`config.mk`:
```
export PLATFORM = asap7
export DESIGN_NAME = control_memory_mt
export DESIGN_NICKNAME = d
export VERILOG_FILES = /design/src/rtl/control_memory_pkg.sv /design/src/rtl/control_memory_thread_counter.sv /design/src/rtl/control_memory_mt.sv
export SDC_FILE = /design/constraint.sdc
export NUM_CORES = 2
export LEC_CHECK = 0
export ABC_AREA = 1
export BUFFER_PORTS_ARGS = -buffer_cell BUFx3_ASAP7_75t_R
export CELL_PAD_IN_SITES_DETAIL_PLACEMENT = 1
export CELL_PAD_IN_SITES_GLOBAL_PLACEMENT = 2
export CORE_ASPECT_RATIO = 1.1
export CORE_MARGIN = 1
export CORE_UTILIZATION = 43
export CORNER = TC
export DETAILED_ROUTE_END_ITERATION = 12
export GPL_ROUTABILITY_DRIVEN = 0
export PLACE_DENSITY = 0.8
export SYNTH_ARGS = -nofsm -noshare
export SYNTH_HDL_FRONTEND = slang
export SYNTH_SLANG_ARGS = --single-unit
```
`constraint.sdc`:
```
# times in ps, capacitances in fF
create_clock -name clock -period 420 [get_ports clock]
set_input_delay 42 -clock clock [delete_from_list [all_inputs] [get_ports clock]]
set_output_delay 42 -clock clock [all_outputs]
set_load 2 [all_outputs]
```
`src/rtl/control_memory_pkg.sv`:
```
// Shared types and helpers for the multithreaded control memory.
// Address layout is {thread, opcode} with the thread in the MSBs.
package control_memory_pkg;

    typedef enum logic {
        INIT = 1'b0,
        RUN  = 1'b1
    } cm_state_e;

    localparam int CM_LAT_MIN = 1;
    localparam int CM_LAT_MAX = 2;

    function automatic int cm_addr_width(input int opcode_w, input int thread_w);
        return opcode_w + thread_w;
    endfunction

    function automatic int cm_depth(input int thread_cnt, input int opcode_w);
        return thread_cnt * (1 << opcode_w);
    endfunction

    function automatic bit cm_latency_legal(input int lat);
        return (lat >= CM_LAT_MIN) && (lat <= CM_LAT_MAX);
    endfunction

endpackage

```
`src/rtl/control_memory_thread_counter.sv`:
```
// Round-robin hardware thread counter, wraps COUNT-1 -> 0.
// Runs every cycle regardless of the memory's init/run state.
module control_memory_thread_counter
    import control_memory_pkg::*;
#(
    parameter int COUNT = 8,
    parameter int WIDTH = 3
) (
    input  logic             clock,
    input  logic             reset_n,
    output logic [WIDTH-1:0] thread
);

    localparam logic [WIDTH-1:0] LAST = WIDTH'(COUNT - 1);

    always_ff @(posedge clock or negedge reset_n) begin
        if (!reset_n) begin
            thread <= '0;
        end else if (thread == LAST) begin
            thread <= '0;
        end else begin
            thread <= thread + WIDTH'(1);
        end
    end

endmodule

```
`src/rtl/control_memory_mt.sv`:
```
// Multithreaded opcode-to-control-word RAM with self-initialisation,
// write/read collision forwarding and thread-tagged read output.
module control_memory_mt
    import control_memory_pkg::*;
#(
    parameter int                        OPCODE_WIDTH       = 4,
    parameter int                        CONTROL_WIDTH      = 20,
    parameter int                        THREAD_COUNT       = 8,
    parameter int                        THREAD_COUNT_WIDTH = 3,
    parameter int                        READ_LATENCY       = 1,
    parameter int                        READ_NEW_DATA      = 0,
    parameter logic [CONTROL_WIDTH-1:0]  DEFAULT_CONTROL    = '0,
    parameter string                     RAMSTYLE           = ""
) (
    input  logic                          clock,
    input  logic                          reset_n,
    input  logic                          wren,
    input  logic [THREAD_COUNT_WIDTH-1:0] write_thread,
    input  logic [OPCODE_WIDTH-1:0]       write_addr,
    input  logic [CONTROL_WIDTH-1:0]      write_data,
    input  logic                          rden,
    input  logic [OPCODE_WIDTH-1:0]       read_addr,
    output logic [CONTROL_WIDTH-1:0]      read_data,
    output logic                          read_valid,
    output logic [THREAD_COUNT_WIDTH-1:0] read_thread,
    output logic                          ready,
    output logic                          write_dropped
);

    localparam int CM_ADDR_WIDTH = cm_addr_width(OPCODE_WIDTH, THREAD_COUNT_WIDTH);
    localparam int CM_DEPTH      = cm_depth(THREAD_COUNT, OPCODE_WIDTH);
    localparam int IW            = CM_ADDR_WIDTH + 1;

    localparam logic [IW-1:0] INIT_LAST = IW'(CM_DEPTH - 1);
    localparam logic [THREAD_COUNT_WIDTH-1:0] THREAD_LAST =
        THREAD_COUNT_WIDTH'(THREAD_COUNT - 1);

    if (!cm_latency_legal(READ_LATENCY)) begin : g_bad_latency
        $error("READ_LATENCY must be 1 or 2");
    end

    cm_state_e state, state_d;
    logic [IW-1:0] init_addr, init_addr_d;
    logic [THREAD_COUNT_WIDTH-1:0] current_thread;

    control_memory_thread_counter #(
        .COUNT (THREAD_COUNT),
        .WIDTH (THREAD_COUNT_WIDTH)
    ) u_thread_counter (
        .clock   (clock),
        .reset_n (reset_n),
        .thread  (current_thread)
    );

    always_ff @(posedge clock or negedge reset_n) begin
        if (!reset_n) begin
            state     <= INIT;
            init_addr <= '0;
        end else begin
            state     <= state_d;
            init_addr <= init_addr_d;
        end
    end

    always_comb begin
        state_d     = state;
        init_addr_d = init_addr;
        unique case (state)
            INIT: begin
                init_addr_d = init_addr + IW'(1);
                if (init_addr == INIT_LAST) begin
                    state_d = RUN;
                end
            end
            RUN: begin
                state_d = RUN;
            end
            default: begin
                state_d = INIT;
            end
        endcase
    end

    assign ready = (state == RUN);

    (* ramstyle = RAMSTYLE *)
    logic [CONTROL_WIDTH-1:0] mem [CM_DEPTH];

    logic                     thread_ok;
    logic                     ram_we;
    logic [CM_ADDR_WIDTH-1:0] ram_waddr;
    logic [CONTROL_WIDTH-1:0] ram_wdata;
    logic [CM_ADDR_WIDTH-1:0] ram_raddr;
    logic                     rd_fire;
    logic                     rd_fwd;
    logic [CONTROL_WIDTH-1:0] rd_word;

    assign thread_ok = (write_thread <= THREAD_LAST);

    // During INIT the write port belongs to the default-word sweep.
    always_comb begin
        ram_we    = 1'b0;
        ram_waddr = {write_thread, write_addr};
        ram_wdata = write_data;
        if (!ready) begin
            ram_we    = 1'b1;
            ram_waddr = init_addr[CM_ADDR_WIDTH-1:0];
            ram_wdata = DEFAULT_CONTROL;
        end else if (wren && thread_ok) begin
            ram_we = 1'b1;
        end
    end

    always_ff @(posedge clock) begin
        if (ram_we) begin
            mem[ram_waddr] <= ram_wdata;
        end
    end

    assign ram_raddr = {current_thread, read_addr};
    assign rd_fire   = rden && ready;
    assign rd_fwd    = (READ_NEW_DATA != 0) && ram_we && (ram_waddr == ram_raddr);
    assign rd_word   = rd_fwd ? write_data : mem[ram_raddr];

    logic [CONTROL_WIDTH-1:0]      s1_data;
    logic                          s1_valid;
    logic [THREAD_COUNT_WIDTH-1:0] s1_thread;

    always_ff @(posedge clock or negedge reset_n) begin
        if (!reset_n) begin
            s1_data       <= '0;
            s1_valid      <= 1'b0;
            s1_thread     <= '0;
            write_dropped <= 1'b0;
        end else begin
            s1_valid      <= rd_fire;
            write_dropped <= wren && (!ready || !thread_ok);
            if (rd_fire) begin
                s1_data   <= rd_word;
                s1_thread <= current_thread;
            end
        end
    end

    if (READ_LATENCY >= 2) begin : g_lat2
        logic [CONTROL_WIDTH-1:0]      s2_data;
        logic                          s2_valid;
        logic [THREAD_COUNT_WIDTH-1:0] s2_thread;

        always_ff @(posedge clock or negedge reset_n) begin
            if (!reset_n) begin
                s2_data   <= '0;
                s2_valid  <= 1'b0;
                s2_thread <= '0;
            end else begin
                s2_valid <= s1_valid;
                if (s1_valid) begin
                    s2_data   <= s1_data;
                    s2_thread <= s1_thread;
                end
            end
        end

        assign read_data   = s2_data;
        assign read_valid  = s2_valid;
        assign read_thread = s2_thread;
    end else begin : g_lat1
        assign read_data   = s1_data;
        assign read_valid  = s1_valid;
        assign read_thread = s1_thread;
    end

endmodule

```
Word-level counts from Yosys, hierarchy flattened
Memories as Yosys holds them, arrays and structs flattened. A register that Yosys moved wholly into a read port is not among the register bits. Index checks and enable logic that the tools add are counted. W data, S select, Z words.

Memories kept: 1. Input bits: 35. RAM bits: 2560. Flip-flop bits (word level): 17. Logic and storage cells: 25. Output and inout port bits: 26.

Add/subtract/negate cells: 2. Multiplexer cells: 9. Bitwise logic cells: 1. Reduce and logical (&&, ||, !) cells: 4. Eq/ne operators: 2.

Memory list: mem (words 128, bits a word 20, rd ports 1, clocked after memory_dff 1, wr ports 1, line control_memory_mt.sv:87) `logic [CONTROL_WIDTH-1:0] mem [CM_DEPTH];`.

Operators with widths (number): $mux W20 (1); $add A8 B1 Y8 const B (1); $eq A8 B7 Y1 const B (1); $mux W7 (1); $mux W1 (5); $add A3 B1 Y3 const B (1); $eq A3 B3 Y1 const B (1); $mux W3 (1); $logic_and A1 B1 Y1 (2); $logic_not A1 Y1 (2); $pmux W1 S2 (1); $not A1 Y1 (1).

Longest topological paths before layout
Word-level depth: 4. Depth in mapped cells: 13. Gate-level depth less buffers: 9.

Modules after synthesis
Synthesis repeated with hierarchy kept, for this count alone.

Cells, all modules: 15634. Area total of the unflattened synthesis: 1914.267 µm².

Modules (own cells, without submodules): control_memory_mt (cells each 15624, instances 1, seq. area each 759.385 µm², area an instance 1912.444 µm²); control_memory_thread_counter (cells each 10, instances 1, seq. area each 1.137 µm², area an instance 1.822 µm²).

Least setup slack after synthesis
No wires, ideal clock.

Kind: reg-to-reg. Start point: register state, in the netlist ready. End point: memory mem[102][4]. Arrival time: 348.3 ps. Cell stages (with the launch flop): 13. Period minus slack after synthesis: 366.3 ps. Setup slack: 53.7 ps. Data required time: 402.0 ps. Library setup time: 18.0 ps. Path buffers: 3. Cells stage by stage: DFFASRHQNx1 > INVx4 > NOR2x2 > AO21x2 > AO21x2 > INVx2 > AND3x1 > BUFx6f > BUFx12f > NAND2x2 > BUFx12f > NAND2x1 > OA21x2.

Longest elaborated chain between the ends: 3. Elaborated cells on any way between the ends: 5. Those cells by class: mux: 5.

Ends and longest elaborated chain: start, declared (line control_memory_mt.sv:42) `cm_state_e state, state_d;`; start signal, assigned (line control_memory_mt.sv:60) `state <= state_d;`; $mux W1 (line control_memory_mt.sv:105) `if (!ready) begin`; $mux W1 (line control_memory_mt.sv:115) `if (ram_we) begin`; $mux W1 (implied by the code) (line control_memory_mt.sv:116) `mem[ram_waddr] <= ram_wdata;`; end, declared (line control_memory_mt.sv:87).

Several ways; a longest one is shown, not always the timed one.

Worst setup path in the final report
Start point: register state, in the netlist ready. End point: memory mem[126][14].

The elaborated chain is that of the path after synthesis.

==> run_results.csv <==
group,metric,value,unit
logic_synthesis,netlist_area,1860,sq um
detailed_routing,drtIter0Drc,2267,
detailed_routing,postRouteWirelength,55700,um
sta,period_needed,421,ps
global_routing,grt-busiest-layer,"M2",
status,violations,"setup timing",
critical_path,crit_path_start,"ready$_DFF_PN0_",
sta,finalCritPeriodShare,100,%
critical_path,r2r-start,"ready$_DFF_PN0_",
finish,finalNonFillerCells,15200,
detailed_routing,vias,131000,
place,hpwl,37400,um
detailed_routing,ant_nets,0,
logic_synthesis,syn-instance-count,14600,
logic_synthesis,avgSynthCellArea,0.128,sq um
die,die_h,71,um
power_and_ir_drop,power_density,7900,nW/um^2
sta,finalSetupTns,-0.760,ps
sta,finalSetupViolCount,1,
die,core.rowCount,255,
detailed_routing,wl_per_cell,3.66,um
power_and_ir_drop,p_total,0.0156,W
global_routing,overflow,0,
cts,clockBufferDepth,4,
detailed_routing,drtPass1Iterations,5,
critical_path,critPathArrivalTime,528,ps
finish,multi_input_area,958,sq um
cts,cts_tree,"built",
die,io_pins,61,
detailed_routing,drt-vias-per-instance,8.59,
sta,finalHoldViolCount,0,
logic_synthesis,ys_seq_elements,2597,
logic_synthesis,synth_ff_type,"DFFHQNx1",
critical_path,critPathMaxFanout,31,
finish,drive_gt1_share,20.6,%
detailed_routing,dr_wl_m3,28000,um
die,core,4320,sq um
logic_synthesis,yosysUniqueCellTypes,33,
global_routing,use_m2,33.3,%
global_routing,grt_max_degree,79,
logic_synthesis,synth-warning-count,1,
place,port_buffers,60,
global_routing,grt_use_m4,2.69,%
global_routing,grt_pass1_wl,78000,um
global_routing,track_usage,14.1,%
sta,skew,14.4,ps
detailed_routing,dr_wl_m4,5020,um
cts,root_buffer,"BUFx16f",
die,die_area,4600,sq um
cts,clkLatencyLatePin,129,ps
sta,tightest_slew,291,ps
critical_path,crit_type,"flip-flop to flip-flop",
detailed_routing,drt-m2-wl,21600,um
global_routing,m3_usage,30.2,%
flow_run,cap_violations,0,
finish,regArea,761,sq um
finish,antenna_cells,0,
min_path,min_from,"rden",
global_routing,grt_pass1_vias,117000,
power_and_ir_drop,vdd_drop_max,4290,uV
critical_path,cp.required,528,ps
sta,max_slew_margin,8.97,%
cts,clk_pin_slew,18,ps
critical_path,crit_path_end_kind,"flip-flop",
min_path,hp-class,"primary input to flip-flop",
logic_synthesis,yosysSeqAreaShare,40.9,%
die,die_x,64.7,um
sta,fmax,2380,MHz
logic_synthesis,async_flop_share,1.42,%
status,status,"complete, but fails checks",
critical_path,worstSetupStartpointType,"flip-flop",
finish,filler_cell_count,26200,
die,start_util,43.1,%
cts,clkSinkCount,2597,
place,dp_cells,14900,
cts,cts_htree_levels,4,
finish,syn_to_final_growth,5.83,%
sta,layout_setup_ws,-0.760,ps
sta,slew_viol_final,0,
detailed_routing,drc,0,
finish,finalNetCount,14400,
power_and_ir_drop,power_leakage,1920,nW
cts,cts_buffers,151,
==> per-stage QoR <==
stage | setup WS (ps) | cell area [sq um] | hold slack, ps | util (%)
2_1_floorplan | 53.7 | 1860 | 20.8 | -
3_3_place_gp | -41.5 | 1880 | 64.4 | 43.5
3_5_place_dp | -38.2 | 1880 | 64.7 | 43.5
4_1_cts | 1.01 | 1970 | 0.151 | 45.6
5_1_grt | -2.74 | 1970 | 15.8 | 45.6
6_report | -0.760 | 1970 | 31.8 | 45.6
==> where the power goes <==
group	total [W]	switching, W	internal, W
Clock	0.00713	0.00276	0.00436
Combinational	0.00113	0.000729	0.000401
Sequential	0.00730	0.00000706	0.00730
==> metal layers <==
layer	vias to the layer above	share of wire, %
M4	533	9.0
M5	0	1.9
M7	-	0
M2	76600	39
M6	0	0
M3	6701	50
M1	46900	-
==> area by class of cell <==
type	count	share of cell area, %
Multi-Input combinational cell	9838	48.6
Sequential cell	2597	38.6
Timing Repair Buffer	895	5.38
Clock buffer	243	4.17
Inverter	816	1.86
Tap cell	767	1.14
Clock inverter	24	0.123
Tie cell	37	0.0822
==> state kept, by name (all words and copies together) (netlist names) <==
register and cells:
init_addr 8, read_data 20, mem 2560, ready 1, write_dropped 1, read_valid 1, read_thread 3, u_thread_counter.thread 3
==> timing repair <==
item,4_1_cts,5_1_grt
gates cloned,0,2
hold endpoints to repair,368,0
pin swaps,2,7
setup endpoints to repair,45,237
gates resized for setup,10,39
setup buffers,0,7
hold buffers,46,0
==> cells by family after synthesis <==
kind of cell | Yosys count | share of synthesized area, %
AOI/OAI and AO/OA | 5387 | 30.2
xor gates and xnor gates | 8 | 0.0689
buffers and inverters | 2161 | 7.72
DFF | 2597 | 40.9
other | 1 | 0.00235
and+or+nand+nor | 4443 | 21.1
==> path summary, 6_finish.rpt <==
path                                        endpoint  slack [ps]  depth (start not counted)
max                           mem[126][14]$_DFFE_PP_        -0.8                         12
min                         read_data[7]$_DFFE_PN0P_          32                          7
max reg2reg                   mem[126][14]$_DFFE_PP_        -0.8                         12
min reg2reg                    mem[124][0]$_DFFE_PP_          65                          2
max in group asynchronous   read_data[9]$_DFFE_PN0P_         285                          8
min in group asynchronous  read_data[16]$_DFFE_PN0P_          41                          7
==> layout by cell type (no fill, tap or decap), types with 3 or more instances in the layout <==
cell type	count
BUFx8	4
BUFx12f	3
INVx1	783
NOR2x1	2476
NOR2x2	21
XOR2x2	7
BUFx16f	19
BUFx2	63
AND3x1	3
AO21x1	2172
NAND3x1	21
AO21x2	67
BUFx3	445
BUFx6f	340
OR2x2	12
INVx4	5
TIEHIx1	37
AND2x2	408
BUFx12	3
INVx6	4
OAI21x1	1201
AOI21x1	446
BUFx4f	30
BUFx10	75
DFFHQNx1	2560
NAND2x1	1454
INVx3	30
BUFx24	155
AOI211x1	282
OR3x1	3
INVx5	6
NAND2x2	27
DFFASRHQNx1	37
OA21x2	1218
INVx2	10
AND2x4	16
==> critical path, stage by stage, from the launching register on <==
cell,delay [ps]
DFFASRHQNx1,66
BUFx6f,28
INVx6,12
NOR2x2,13
AO21x2,33
AO21x2,33
INVx2,16
AND3x4,37
BUFx16f,26
NAND2x2,19
BUFx12f,23
NOR2x1,21
AO21x1,19
==> cells in the mapped netlist (4+ instances only) <==
cell type / number / area share (%)
BUFx4f: 4 / 0.025
AOI211x1: 282 / 2.7
BUFx3: 183 / 0.86
BUFx6f: 34 / 0.27
NAND2x2: 20 / 0.16
NAND2x1: 1461 / 6.9
INVx1: 808 / 1.9
OA21x2: 1218 / 6.7
BUFx2: 1078 / 4.2
OR2x2: 12 / 0.056
AND2x2: 408 / 1.9
DFFASRHQNx1: 37 / 0.75
BUFx4: 17 / 0.093
AO21x2: 67 / 0.37
NOR2x2: 11 / 0.086
NOR2x1: 2486 / 12
AND3x1: 4 / 0.019
DFFHQNx1: 2560 / 40
AND2x4: 16 / 0.13
AO21x1: 2172 / 10
BUFx5: 11 / 0.069
NAND3x1: 21 / 0.18
AOI21x1: 446 / 2.8
XOR2x2: 7 / 0.060
OAI21x1: 1201 / 7.5
INVx2: 7 / 0.022
BUFx12f: 18 / 0.25
No activity file was read; power rests on OpenSTA's default activity.
